<file path="src/rtl/adc_burst_pkg.sv">
// ----------------------------------------------------------------------------
// adc_burst_pkg
// Shared definitions for the ADC burst readout path.
//   state_e        : readout FSM states
//   HEADER_MAGIC   : top byte of the first header word
//   SAMPLE_SLOT_W  : bit width of one sample slot in a FIFO burst word
//   DEF_CNT_W      : default width of the burst-count fields
//   DEF_FILL_W     : default width of the fill-number field
// ----------------------------------------------------------------------------
package adc_burst_pkg;

    typedef enum logic [2:0] {
        IDLE,
        HDR0,
        HDR1,
        LOAD,
        PAYLOAD,
        TRAILER,
        DONE
    } state_e;

    localparam logic [7:0]  HEADER_MAGIC  = 8'hA5;
    localparam int unsigned SAMPLE_SLOT_W = 16;
    localparam int unsigned DEF_CNT_W     = 21;
    localparam int unsigned DEF_FILL_W    = 24;

endpackage

</file>
<file path="src/rtl/adc_burst_remaining_cntr.sv">
// ----------------------------------------------------------------------------
// adc_burst_remaining_cntr
// Loadable down-counter tracking bursts still to be popped from the FIFO.
// Ports:
//   clk, reset_n   : clock, asynchronous active-low reset
//   i_load         : load i_load_val (has priority over i_dec)
//   i_load_val     : value to load
//   i_dec          : decrement request; ignored when the count is zero
//   o_count        : current count
//   o_at_zero      : registered flag, high whenever o_count is zero
// ----------------------------------------------------------------------------
module adc_burst_remaining_cntr
    import adc_burst_pkg::*;
#(
    parameter int unsigned CNT_W = DEF_CNT_W
) (
    input  logic             clk,
    input  logic             reset_n,
    input  logic             i_load,
    input  logic [CNT_W-1:0] i_load_val,
    input  logic             i_dec,
    output logic [CNT_W-1:0] o_count,
    output logic             o_at_zero
);

    logic [CNT_W-1:0] r_count;
    logic             r_at_zero;

    // The zero flag is computed alongside the count update so it is a plain
    // flop output rather than a wide compare on the consumer side.
    always_ff @(posedge clk or negedge reset_n) begin
        if (!reset_n) begin
            r_count   <= '0;
            r_at_zero <= 1'b1;
        end else if (i_load) begin
            r_count   <= i_load_val;
            r_at_zero <= (i_load_val == '0);
        end else if (i_dec && !r_at_zero) begin
            r_count   <= r_count - 1'b1;
            r_at_zero <= (r_count == CNT_W'(1));
        end
    end

    assign o_count   = r_count;
    assign o_at_zero = r_at_zero;

endmodule

</file>
<file path="src/rtl/adc_burst_reader.sv">
// ----------------------------------------------------------------------------
// adc_burst_reader
// Drains a first-word-fall-through burst FIFO after a fill and streams a
// frame of 32-bit words: {A5, fill_num}, {0, num_fill_bursts}, then each
// burst's samples packed two per word (odd sample in the upper half).
// Optional trailer: define ADC_BURST_READER_CHECKSUM_EN to append a word
// holding the modulo-2^32 sum of all header and payload words; out_last
// then marks the trailer.
// Ports:
//   clk, reset_n          : clock, asynchronous active-low reset
//   start                 : readout request pulse, honoured only when idle
//   num_fill_bursts       : bursts to read (latched on accepted start)
//   fill_num              : fill number for the header (latched on start)
//   fifo_data, fifo_empty : FWFT FIFO head word and empty flag
//   fifo_rd_en            : pop strobe
//   out_data/valid/ready/last : valid/ready word stream
//   busy, done            : readout in progress / end-of-readout pulse
//   bursts_left           : bursts not yet popped
// ----------------------------------------------------------------------------
module adc_burst_reader
    import adc_burst_pkg::*;
#(
    parameter int unsigned BURST_LEN = 8,
    parameter int unsigned CNT_W     = DEF_CNT_W,
    parameter int unsigned FILL_W    = DEF_FILL_W
) (
    input  logic                               clk,
    input  logic                               reset_n,
    input  logic                               start,
    input  logic [CNT_W-1:0]                   num_fill_bursts,
    input  logic [FILL_W-1:0]                  fill_num,
    input  logic [SAMPLE_SLOT_W*BURST_LEN-1:0] fifo_data,
    input  logic                               fifo_empty,
    output logic                               fifo_rd_en,
    output logic [31:0]                        out_data,
    output logic                               out_valid,
    input  logic                               out_ready,
    output logic                               out_last,
    output logic                               busy,
    output logic                               done,
    output logic [CNT_W-1:0]                   bursts_left
);

    localparam int unsigned BURST_W = SAMPLE_SLOT_W * BURST_LEN;
    localparam int unsigned WORDS   = BURST_LEN / 2;
    localparam int unsigned IDX_W   = (WORDS > 1) ? $clog2(WORDS) : 1;
    localparam logic [IDX_W-1:0] LAST_IDX = IDX_W'(WORDS - 1);

    state_e              r_state;
    logic [CNT_W-1:0]    r_nbursts;
    logic [BURST_W-1:0]  r_shift;
    logic [IDX_W-1:0]    r_widx;
    logic [31:0]         r_out_data;
    logic                r_out_valid;
    logic                r_out_last;
    logic                r_busy;
    logic                r_done;
`ifdef ADC_BURST_READER_CHECKSUM_EN
    logic [31:0]         r_sum;
`endif

    logic                w_xfer;
    logic                w_start_acc;
    logic                w_pop;
    logic                w_at_zero;
    logic [CNT_W-1:0]    w_count;

    assign w_xfer      = r_out_valid && out_ready;
    assign w_start_acc = (r_state == IDLE) && start;
    // Pop is combinational so the strobe coincides with the capture cycle.
    assign w_pop       = (r_state == LOAD) && !fifo_empty;

    adc_burst_remaining_cntr #(
        .CNT_W (CNT_W)
    ) u_remaining_cntr (
        .clk        (clk),
        .reset_n    (reset_n),
        .i_load     (w_start_acc),
        .i_load_val (num_fill_bursts),
        .i_dec      (w_pop),
        .o_count    (w_count),
        .o_at_zero  (w_at_zero)
    );

    always_ff @(posedge clk or negedge reset_n) begin
        if (!reset_n) begin
            r_state     <= IDLE;
            r_nbursts   <= '0;
            r_shift     <= '0;
            r_widx      <= '0;
            r_out_data  <= '0;
            r_out_valid <= 1'b0;
            r_out_last  <= 1'b0;
            r_busy      <= 1'b0;
            r_done      <= 1'b0;
        end else begin
            unique case (r_state)
                IDLE: begin
                    r_done <= 1'b0;
                    if (start) begin
                        r_nbursts   <= num_fill_bursts;
                        // The output register itself holds the latched fill number.
                        r_out_data  <= {HEADER_MAGIC, fill_num};
                        r_out_valid <= 1'b1;
                        r_out_last  <= 1'b0;
                        r_busy      <= 1'b1;
                        r_state     <= HDR0;
                    end
                end

                HDR0: begin
                    if (w_xfer) begin
                        r_out_data <= {{(32-CNT_W){1'b0}}, r_nbursts};
`ifdef ADC_BURST_READER_CHECKSUM_EN
                        r_out_last <= 1'b0;
`else
                        r_out_last <= (r_nbursts == '0);
`endif
                        r_state    <= HDR1;
                    end
                end

                HDR1: begin
                    if (w_xfer) begin
                        if (w_at_zero) begin
`ifdef ADC_BURST_READER_CHECKSUM_EN
                            r_out_data  <= r_sum + r_out_data;
                            r_out_last  <= 1'b1;
                            r_state     <= TRAILER;
`else
                            r_out_valid <= 1'b0;
                            r_out_last  <= 1'b0;
                            r_busy      <= 1'b0;
                            r_done      <= 1'b1;
                            r_state     <= DONE;
`endif
                        end else begin
                            r_out_valid <= 1'b0;
                            r_out_last  <= 1'b0;
                            r_state     <= LOAD;
                        end
                    end
                end

                LOAD: begin
                    if (!fifo_empty) begin
                        r_shift     <= {32'b0, fifo_data[BURST_W-1:32]};
                        r_out_data  <= fifo_data[31:0];
                        r_out_valid <= 1'b1;
                        r_out_last  <= 1'b0;
                        r_widx      <= '0;
                        r_state     <= PAYLOAD;
                    end
                end

                PAYLOAD: begin
                    if (w_xfer) begin
                        if (r_widx == LAST_IDX) begin
                            if (w_at_zero) begin
`ifdef ADC_BURST_READER_CHECKSUM_EN
                                r_out_data  <= r_sum + r_out_data;
                                r_out_last  <= 1'b1;
                                r_state     <= TRAILER;
`else
                                r_out_valid <= 1'b0;
                                r_out_last  <= 1'b0;
                                r_busy      <= 1'b0;
                                r_done      <= 1'b1;
                                r_state     <= DONE;
`endif
                            end else begin
                                r_out_valid <= 1'b0;
                                r_state     <= LOAD;
                            end
                        end else begin
                            r_out_data <= r_shift[31:0];
                            r_shift    <= {32'b0, r_shift[BURST_W-1:32]};
                            r_widx     <= r_widx + IDX_W'(1);
`ifdef ADC_BURST_READER_CHECKSUM_EN
                            r_out_last <= 1'b0;
`else
                            // Counter already reflects this burst's pop.
                            r_out_last <= ((r_widx + IDX_W'(1)) == LAST_IDX) && w_at_zero;
`endif
                        end
                    end
                end

`ifdef ADC_BURST_READER_CHECKSUM_EN
                TRAILER: begin
                    if (w_xfer) begin
                        r_out_valid <= 1'b0;
                        r_out_last  <= 1'b0;
                        r_busy      <= 1'b0;
                        r_done      <= 1'b1;
                        r_state     <= DONE;
                    end
                end
`endif

                DONE: begin
                    r_done  <= 1'b0;
                    r_state <= IDLE;
                end

                default: begin
                    r_state <= IDLE;
                end
            endcase
        end
    end

`ifdef ADC_BURST_READER_CHECKSUM_EN
    // Running sum of every transferred header and payload word.
    always_ff @(posedge clk or negedge reset_n) begin
        if (!reset_n) begin
            r_sum <= '0;
        end else if (w_start_acc) begin
            r_sum <= '0;
        end else if (w_xfer && (r_state != TRAILER)) begin
            r_sum <= r_sum + r_out_data;
        end
    end
`endif

    assign fifo_rd_en  = w_pop;
    assign out_data    = r_out_data;
    assign out_valid   = r_out_valid;
    assign out_last    = r_out_last;
    assign busy        = r_busy;
    assign done        = r_done;
    assign bursts_left = w_count;

endmodule
</file>
<file path="config.mk">
export PLATFORM = asap7
export DESIGN_NAME = adc_burst_reader
export DESIGN_NICKNAME = d
export VERILOG_FILES = /design/src/rtl/adc_burst_pkg.sv /design/src/rtl/adc_burst_remaining_cntr.sv /design/src/rtl/adc_burst_reader.sv
export SDC_FILE = /design/constraint.sdc
export NUM_CORES = 1
export LEC_CHECK = 0
export BUFFER_PORTS_ARGS = -buffer_cell BUFx4_ASAP7_75t_R
export CORE_MARGIN = 1
export CORE_UTILIZATION = 45
export CORNER = TC
export DETAILED_ROUTE_END_ITERATION = 7
export GPL_TIMING_DRIVEN = 0
export PLACE_DENSITY = 0.69
export SLEW_MARGIN = 20
export SYNTH_ARGS = -nofsm -noshare
export SYNTH_HDL_FRONTEND = slang
export SYNTH_SLANG_ARGS = --single-unit
</file>
<file path="constraint.sdc">
# times in ps, capacitances in fF
create_clock -name clk -period 392 [get_ports clk]
set_input_delay 0 -clock clk [delete_from_list [all_inputs] [get_ports clk]]
set_output_delay 0 -clock clk [all_outputs]
set_load 1 [all_outputs]
</file>
==> results of run 1 <==
==> through the flow <==
stage | area, µm² | power [mW] | worst slack (ps) | hold slack [ps] | utilization
final | 227 | 3.83 | 20.5 | 3.05 | 0.707
after CTS | 214 | 3.66 | 24.2 | -37.9 | 0.665
after detailed placement | 184 | 3.08 | 58.9 | 0.199 | 0.574
after global routing | 227 | 3.95 | 7.12 | 0.0248 | 0.707
after global placement | 183 | 3.05 | 61.0 | 32.5 | 0.570
after floorplan | 155 | 2.65 | 98.2 | -26.7 | -
==> final timing paths <==
path	endpoint	cells after the start	from	slack (ps)
setup / recovery	r_shift[89]	10	r_state[1]	21
hold / removal	busy	6	start	3
setup reg to reg	r_shift[89]	10	r_state[1]	21
hold reg to reg	r_shift[38]	1	r_shift[38]	57
max in group asynchronous	u_remaining_cntr.o_at_zero	9	reset_n	177
min in group asynchronous	r_shift[70]	6	reset_n	6
==> power by group <==
part	internal (mW)	leakage [nW]	switching, mW	total [mW]
registers	0.952	32.3	0.212	1.16
clock network	0.227	7.32	0.219	0.446
logic	1.17	135	1.04	2.22
==> repair_timing <==
| item | CTS | global route |
|---|---|---|
| endpoints found under the setup margin | 0 | 0 |
| hold endpoints to repair | 309 | 72 |
| hold buffers | 324 | 186 |
==> cell usage in the layout (no fill, tap or decap), types with 3 or more instances in the layout <==
cell / instances
AO32x1: 11
BUFx12f: 3
OA211x2: 68
NOR2x1: 28
INVx1: 121
OA22x2: 6
OA21x2: 34
OAI21x1: 27
BUFx10: 18
AOI211x1: 3
BUFx6f: 6
AO21x2: 30
DFFASRHQNx1: 180
AND5x1: 5
AND3x1: 78
AOI21x1: 80
AO21x1: 74
BUFx4: 235
BUFx2: 567
OR2x2: 3
INVx6: 3
TIEHIx1: 180
OR4x1: 6
INVx3: 3
NAND2x1: 107
BUFx24: 3
BUFx3: 18
AND4x1: 20
AND2x2: 13
OR3x1: 6
AO221x1: 32
==> registers in the layout (all words and copies together), names as in the netlist, 2 cells and up <==
name	cells
r_state	3
out_data	32
r_nbursts	21
r_widx	2
r_shift	96
u_remaining_cntr.o_count	21
==> worst register-to-register path, stage by stage (launching register included) <==
cell         delay, ps
DFFASRHQNx1         60
BUFx6f              25
NAND2x2             23
OR3x1               45
AOI221x1            57
BUFx6f              43
BUFx12f             23
AND3x1              27
BUFx2               18
AO21x2              15
BUFx2               17
==> routing by layer <==
metal  vias up  track usage
M7           -            0
M6           0            0
M5           0       0.0446
M4         181       0.0275
M3        1177        0.245
M2        7573        0.296
M1        5306            -
==> final cells by class <==
type	count	area [µm²]
plain buffers	82	7.17
well taps	132	3.85
flip-flops and latches	180	68.2
repair buffers	748	62.5
inverters	123	5.41
clock inverters	11	1.53
clock buffers	21	4.02
multi-input cells	644	66.6
tie cells	180	7.87
fillers	1575	94.2
==> cells by family after synthesis <==
group,count (synthesis)
AOI/OAI and AO/OA,369
xor gates and xnor gates,1
adders and majority gates,1
buffers and inverters,205
DFF,180
other,1
and+or+nand+nor,273
==> impl_metrics.tcl, run 1 <==
set metrics [dict create \
    power.leakage_nw 175 \
    tightest_slew_ps 125 \
    synth_compound_area_frac 0.282 \
    grt_overflow 0 \
    wirelength_um 4400 \
    diodes 0 \
    num_vias 14237 \
    fmax_mhz 2690 \
    cp_slowest_cell "DFFASRHQNx1" \
    yosys.area_share.simple 0.168 \
    critPathBufInv 5 \
    dr.max_layer_used "M5" \
    crit_type "register to register" \
    yosysUniqueCellTypes 37 \
    ys_warn_count 1 \
    finalNonFillerCells 2121 \
    htreeDepth 4 \
    holdCritPathClass "primary input to register" \
    yosysTopAreaCellShare 0.463 \
    critPathLaunchType "register" \
    setup_tns_ps 0 \
    wl_per_cell_um 2.07 \
    fin_crit_sh 0.948 \
    avgSynthCellArea_um2 0.143 \
    wl_m3_um 2160 \
    initial_core_util 0.459 \
    syn_inst 1030 \
    rsz0062_at_grt "false" \
    drc 0 \
    syn2layout_area_growth_pct 54.1 \
    outcome "finished clean" \
    cts_inserted_buffers 17 \
    dp_cells 1579 \
    clock_sinks 180 \
    clockRootBuffer "BUFx4" \
    setup_viol 0 \
    max_stage_delay_ps 60 \
    dieWidth_um 20.1 \
    viasPerCell 6.71 \
    grt_pass1_vias 12344 \
    port_buffers 235 \
    synth_xor_area_frac 0.00109 \
    synth_most_common_cell "DFFASRHQNx1" \
    drive_gt1_frac 0.515 \
    wl_m4_um 521 \
    hold_violations 0 \
    critPathArrivalTime_ps 440 \
    netlist_area_um2 147 \
    ctsResizeCount 0 \
    cp.required_ps 460 \
    ioPinCount 236 \
    clock_latency_ps 88 \
    critPathCaptureType "register" \
    synth.area.top_cells "DFFASRHQNx1, NAND2x1, AOI21x1" \
    grt_pass1_wl_um 6420 \
    synth-adder-area-share 0.000890 \
    cp_top_family "buffers and inverters" \
    crit_chain "BUFx6f -> NAND2x2 -> OR3x1 -> AOI221x1 -> BUFx6f -> BUFx12f -> AND3x1 -> BUFx2 -> AO21x2 -> BUFx2" \
    maxSlewHeadroom 0.609 \
    synthArstFlopShare 1.00 \
    vdd_drop_max_uv 5370 \
    coreArea_um2 321 \
    firstDrtPassIters 4 \
    grt_util_all_layers 0.125 \
    drtIter0Drc 463 \
    fin_skew_ps 6.78 \
    place.gp.congestion 0.588 \
    maxSlewViolCount 0 \
    yosysSeqAreaShare 0.463 \
    ys_ff_latch 180 \
    die_area_um2 404 \
    clockBufferDepth 2 \
    postCtsSetupBuffers 0 \
    min_period_ps 371 \
    fin_nets 2154 \
    grt_max_degree 63 \
    synth_comb_area_leader "compound AO/OA/AOI/OAI gates" \
    m2_length_um 1500 \
    critPathMaxFanout 10 \
    power.density_nw_per_um2 16800 \
    path_clk_slew_ps 19 \
    ys_top_cells_by_count "DFFASRHQNx1, INVx1, NAND2x1" \
    die_h_um 20.1 \
    dp_hpwl_um 3110 \
    maxCapViolations 0 \
    ant_nets 0 \
    yosysTopAreaCell "DFFASRHQNx1" \
    synth_ff_type "DFFASRHQNx1" \
    cts_tree "built" \
    rows 66 \
]
Power figures use the tool's default switching activity.
==> run 2: changes to the inputs <==
--- a/config.mk
+++ b/config.mk
@@ -11,7 +11,7 @@
 export CORNER = TC
 export DETAILED_ROUTE_END_ITERATION = 7
 export GPL_TIMING_DRIVEN = 0
-export PLACE_DENSITY = 0.69
+export PLACE_DENSITY = 0.75
 export SLEW_MARGIN = 20
 export SYNTH_ARGS = -nofsm -noshare
 export SYNTH_HDL_FRONTEND = slang
==> constraint.sdc (replaced) <==
# times in ps, capacitances in fF
create_clock -name clk -period 410 [get_ports clk]
set_input_delay 0 -clock clk [delete_from_list [all_inputs] [get_ports clk]]
set_output_delay 0 -clock clk [all_outputs]
set_load 1 [all_outputs]
==> run 2 against run 1 <==
Hold slack lost 2.9 ps; register-to-register slack gained 30 ps; wire length shrank 0.32%; first-iteration DRC count shrank 18%; power shrank 5.1%; critical path depth shrank 1; setup slack gained 30 ps; clock power shrank 4.9%; largest power group unchanged; critical path type unchanged; count of clock-buffer cells in the layout grew 4; via count grew 0.32%.
==> impl_metrics.tcl, run 2 (synthesis results as in run 1) <==
set metrics [dict create \
    outcome "finished clean" \
    min_from "fill_num[10]" \
    min_period_ps 360 \
    critPathArrivalTime_ps 426 \
    holdPathEnd "out_data[10]" \
    critPathCaptureType "register" \
    place.gp.congestion 0.608 \
    coreArea_um2 321 \
    grt_pass1_vias 12319 \
    tightest_slew_ps 139 \
    diodes 0 \
    dp_hpwl_um 3030 \
    initial_core_util 0.459 \
    fin_skew_ps 6.63 \
    hold_depth 6 \
    cp.required_ps 477 \
    setup_tns_ps 0 \
    drc 0 \
    rows 66 \
    crit_type "register to register" \
    fin_crit_sh 0.877 \
    r2r-start "r_state[1]" \
    power.leakage_nw 173 \
    clock_latency_ps 87 \
    fin_nets 2131 \
    maxSlewViolCount 0 \
    grt_util_all_layers 0.123 \
    cts_hold_buffers 322 \
    power.density_nw_per_um2 16100 \
    largest_register_ffs 96 \
    port_buffers 235 \
    vdd_drop_max_uv 5300 \
    clockBufferDepth 2 \
    viasPerCell 6.81 \
    firstDrtPassIters 4 \
    wl_per_cell_um 2.09 \
    dpl_cell_area_um2 184 \
    wirelength_um 4380 \
    hold_violations 0 \
    critPathMaxFanout 10 \
    clockRootBuffer "BUFx4" \
    maxCapViolations 0 \
    die_area_um2 404 \
    reg2reg_depth 9 \
    final_cell_mix "BUFx2, BUFx4, DFFASRHQNx1, TIEHIx1, INVx1" \
    cts_tree "built" \
    setup_viol 0 \
    top_register "r_shift" \
    layout_commonest_cell "BUFx2" \
    r2r-end "r_shift[85]" \
    grt_pass1_wl_um 6370 \
    holdCritPathClass "primary input to register" \
    die_h_um 20.1 \
    num_vias 14283 \
    drive_gt1_frac 0.509 \
    rsz0062_at_grt "false" \
    hold_ws_ps 0.135 \
    final_cell_area_um2 225 \
    ioPinCount 236 \
    ant_nets 0 \
    grt_overflow 0 \
    fillers 1420 \
    maxSlewHeadroom 0.566 \
    dieWidth_um 20.1 \
    clock_sinks 180 \
    critPathLaunchType "register" \
    fmax_mhz 2780 \
    drtIter0Drc 379 \
    utilization 0.700 \
    postCtsSetupBuffers 0 \
    syn2layout_area_growth_pct 52.6 \
    grt_max_degree 66 \
    cts_inserted_buffers 17 \
    htreeDepth 4 \
    path_clk_slew_ps 18 \
    rrSetupSlack_ps 50 \
]
-- run 2: cell types whose count changed in the layout (fill, tap and decap cells not counted), moves of 2 or more --
cell / before / now
INVx6: 3 / 0
INVx5: 2 / 0
INVx4: 1 / 3
INVx3: 3 / 1
BUFx2: 567 / 545
BUFx8: 1 / 4
-- run 2: worst max path at each step --
stage	start	endpoint	slack (ps)	depth (start not counted)
floorplan	r_state[0]	r_shift[4]	116	7
global placement	r_state[1]	r_shift[29]	79	7
detailed placement	r_state[0]	r_shift[29]	77	7
CTS	r_state[1]	r_shift[90]	63	9
finish	r_state[1]	r_shift[85]	50	9
global route	r_state[1]	r_shift[78]	41	9
-- run 2: where the power goes --
group	internal [mW]	leakage (nW)	total, mW	switching (mW)
logic	1.11	133	2.09	0.988
registers	0.911	32.3	1.11	0.204
clock network	0.236	7.33	0.424	0.188
-- run 2: through the flow --
stage | power (mW) | setup slack [ps] | std cells
after floorplan | 2.53 | 116 | 1209
final | 3.63 | 50.3 | 2096
after CTS | 3.48 | 62.5 | 1930
after detailed placement | 2.93 | 76.6 | 1578
after global placement | 2.90 | 79.4 | 1576
after global routing | 3.75 | 41.0 | 2096
-- run 2: worst max-delay path, stage by stage, from the launching register on --
cell	delay, ps
DFFASRHQNx1	59
BUFx6f	25
NAND2x2	21
OR3x1	44
AOI221x1	56
BUFx6f	41
BUFx12f	22
AND3x1	27
BUFx2	20
AO21x2	15
-- run 2: per-layer routing --
metal	GRT usage	wire [µm]	part of all wire	vias to the layer above
M7	0	0	0	-
M6	0	0	0	0
M5	0.0393	184	0.042	0
M4	0.0318	616	0.14	171
M3	0.245	2170	0.50	1309
M2	0.288	1410	0.32	7545
M1	-	-	-	5258
-- run 2: cell type report --
| class | count | area (µm²) | area share |
|---|---|---|---|
| buffer | 82 | 7.17 | 0.0319 |
| clock buffer | 25 | 4.65 | 0.0207 |
| clock inverter | 5 | 0.656 | 0.00292 |
| inverter | 123 | 5.41 | 0.0240 |
| multi-input combinational | 644 | 66.6 | 0.296 |
| sequential | 180 | 68.2 | 0.303 |
| tap | 132 | 3.85 | 0.0171 |
| tie | 180 | 7.87 | 0.0350 |
| timing repair buffer | 725 | 60.6 | 0.269 |
==> run 3: changes to the inputs <==
--- a/config.mk
+++ b/config.mk
@@ -5,12 +5,14 @@
 export SDC_FILE = /design/constraint.sdc
 export NUM_CORES = 1
 export LEC_CHECK = 0
+export ABC_AREA = 0
 export BUFFER_PORTS_ARGS = -buffer_cell BUFx4_ASAP7_75t_R
 export CORE_MARGIN = 1
 export CORE_UTILIZATION = 45
 export CORNER = TC
 export DETAILED_ROUTE_END_ITERATION = 7
 export GPL_TIMING_DRIVEN = 0
+export HOLD_SLACK_MARGIN = 3.0
 export PLACE_DENSITY = 0.75
 export SLEW_MARGIN = 20
 export SYNTH_ARGS = -nofsm -noshare
==> run 3 against run 2 <==
Wire length increased by 3.8%; critical path depth up 1; cell count rose by 2.3%; utilization up 1.1 points; via count grew 2.9%; combinational power rose by 5%; register-to-register slack got worse by 20 ps; critical path type unchanged; highest routed layer unchanged.
==> impl_metrics.tcl, run 3 (synthesis results as in run 1) <==
set metrics [dict create \
    die_h_um 20.1 \
    grt_pass1_wl_um 6430 \
    power.leakage_nw 177 \
    num_vias 14700 \
    htreeDepth 4 \
    fillers 1395 \
    cts_tree "built" \
    final_cell_mix "BUFx2, BUFx4, DFFASRHQNx1, TIEHIx1, INVx1" \
    drive_gt1_frac 0.521 \
    wl_per_cell_um 2.12 \
    fin_nets 2179 \
    place.gp.congestion 0.608 \
    ioPinCount 236 \
    top_register "r_shift" \
    crit_chain "BUFx6f -> NAND2x2 -> OR3x1 -> AOI221x1 -> BUFx6f -> BUFx12f -> AND3x1 -> BUFx2 -> AO21x2 -> BUFx2" \
    vdd_drop_max_uv 5450 \
    min_period_ps 380 \
    wl_m4_um 616 \
    clockBufferDepth 2 \
    drc 0 \
    holdCritPathClass "primary input to register" \
    m2_length_um 1470 \
    clockRootBuffer "BUFx4" \
    cp.required_ps 478 \
    rsz0062_at_grt "false" \
    maxSlewViolCount 0 \
    fmax_mhz 2630 \
    tightest_slew_ps 105 \
    cp_top_family "buffers and inverters" \
    fin_skew_ps 6.46 \
    hold_ws_ps 4.38 \
    wl_m3_um 2270 \
    utilization 0.711 \
    multi_input_area_um2 66.6 \
    port_buffers 235 \
    layout_commonest_cell "BUFx2" \
    setup_tns_ps 0 \
    maxCapViolations 0 \
    grt_pass1_vias 12362 \
    maxSlewHeadroom 0.673 \
    initial_core_util 0.459 \
    wirelength_um 4550 \
    critPathLaunchType "register" \
    diodes 0 \
    crit_type "register to register" \
    path_clk_slew_ps 17 \
    grt_max_degree 66 \
    critPathCaptureType "register" \
    rows 66 \
    grt_overflow 0 \
    ant_nets 0 \
    viasPerCell 6.86 \
    setup_viol 0 \
    dp_hpwl_um 3030 \
    fin_crit_sh 0.926 \
    hold_violations 0 \
    clock_latency_ps 87 \
    coreArea_um2 321 \
    outcome "finished clean" \
    power.density_nw_per_um2 16400 \
    critPathMaxFanout 10 \
    dieWidth_um 20.1 \
    cts_inserted_buffers 17 \
    largest_register_ffs 96 \
    p_total_mw 3.75 \
    max_stage_delay_ps 59 \
    die_area_um2 404 \
    cp_slowest_cell "DFFASRHQNx1" \
    grt_util_all_layers 0.124 \
    critPathBufInv 5 \
    postCtsSetupBuffers 0 \
    drtIter0Drc 354 \
    critPathArrivalTime_ps 448 \
    firstDrtPassIters 4 \
    syn2layout_area_growth_pct 55.0 \
    clock_sinks 180 \
    seqCellArea_um2 68.2 \
]
==> run 3: final timing paths <==
| check | start | endpoint | slack (ps) | depth (start not counted) |
|---|---|---|---|---|
| min in group asynchronous | reset_n | r_nbursts[1] | 13 | 7 |
| worst max-delay path | r_state[1] | r_shift[78] | 30 | 10 |
| worst min register to register | r_shift[62] | r_shift[62] | 57 | 1 |
| worst min-delay path | fifo_data[8] | out_data[8] | 4 | 6 |
| max in group asynchronous | reset_n | r_state[0] | 269 | 9 |
| worst max register to register | r_state[1] | r_shift[78] | 30 | 10 |
==> run 3: what timing repair did <==
action / CTS / global route
setup endpoints to repair: 0 / 0
endpoints found under the hold margin: 297 / 73
hold buffers: 322 / 214
==> run 3: power by group <==
group | total, mW | internal, mW | switching, mW
logic | 2.20 | 1.18 | 1.02
registers | 1.12 | 0.911 | 0.205
clock network | 0.427 | 0.236 | 0.191
total | 3.75 | 2.33 | 1.42
==> run 3: layout make-up <==
cell class / instances / area share
Buffer: 82 / 0.0314
Clock buffer: 25 / 0.0204
Clock inverter: 5 / 0.00287
Inverter: 123 / 0.0237
Multi-Input combinational cell: 644 / 0.291
Sequential cell: 180 / 0.299
Tap cell: 132 / 0.0168
Tie cell: 180 / 0.0345
Timing Repair Buffer: 773 / 0.280
==> run 3: layer usage <==
metal / track usage / part of all wire / vias up
M7: 0 / 0 / -
M6: 0 / 0 / 0
M5: 0.0401 / 0.042 / 0
M3: 0.248 / 0.50 / 1368
M4: 0.0349 / 0.14 / 172
M2: 0.287 / 0.32 / 7806
M1: - / - / 5354
==> run 3: worst register-to-register path, stage delays in order (launching register included) <==
cell         delay [ps]
DFFASRHQNx1          59
BUFx6f               25
NAND2x2              22
OR3x1                45
AOI221x1             55
BUFx6f               43
BUFx12f              27
AND3x1               29
BUFx2                21
AO21x2               17
BUFx2                18
==> run 3: per-stage QoR <==
stage | instances | worst slack, ps | area [µm²]
2_1_floorplan | 1209 | 116 | 155
3_3_place_gp | 1576 | 79.4 | 183
3_5_place_dp | 1578 | 76.6 | 184
4_1_cts | 1930 | 46.1 | 213
5_1_grt | 2144 | 24.2 | 229
6_report | 2144 | 30.3 | 229
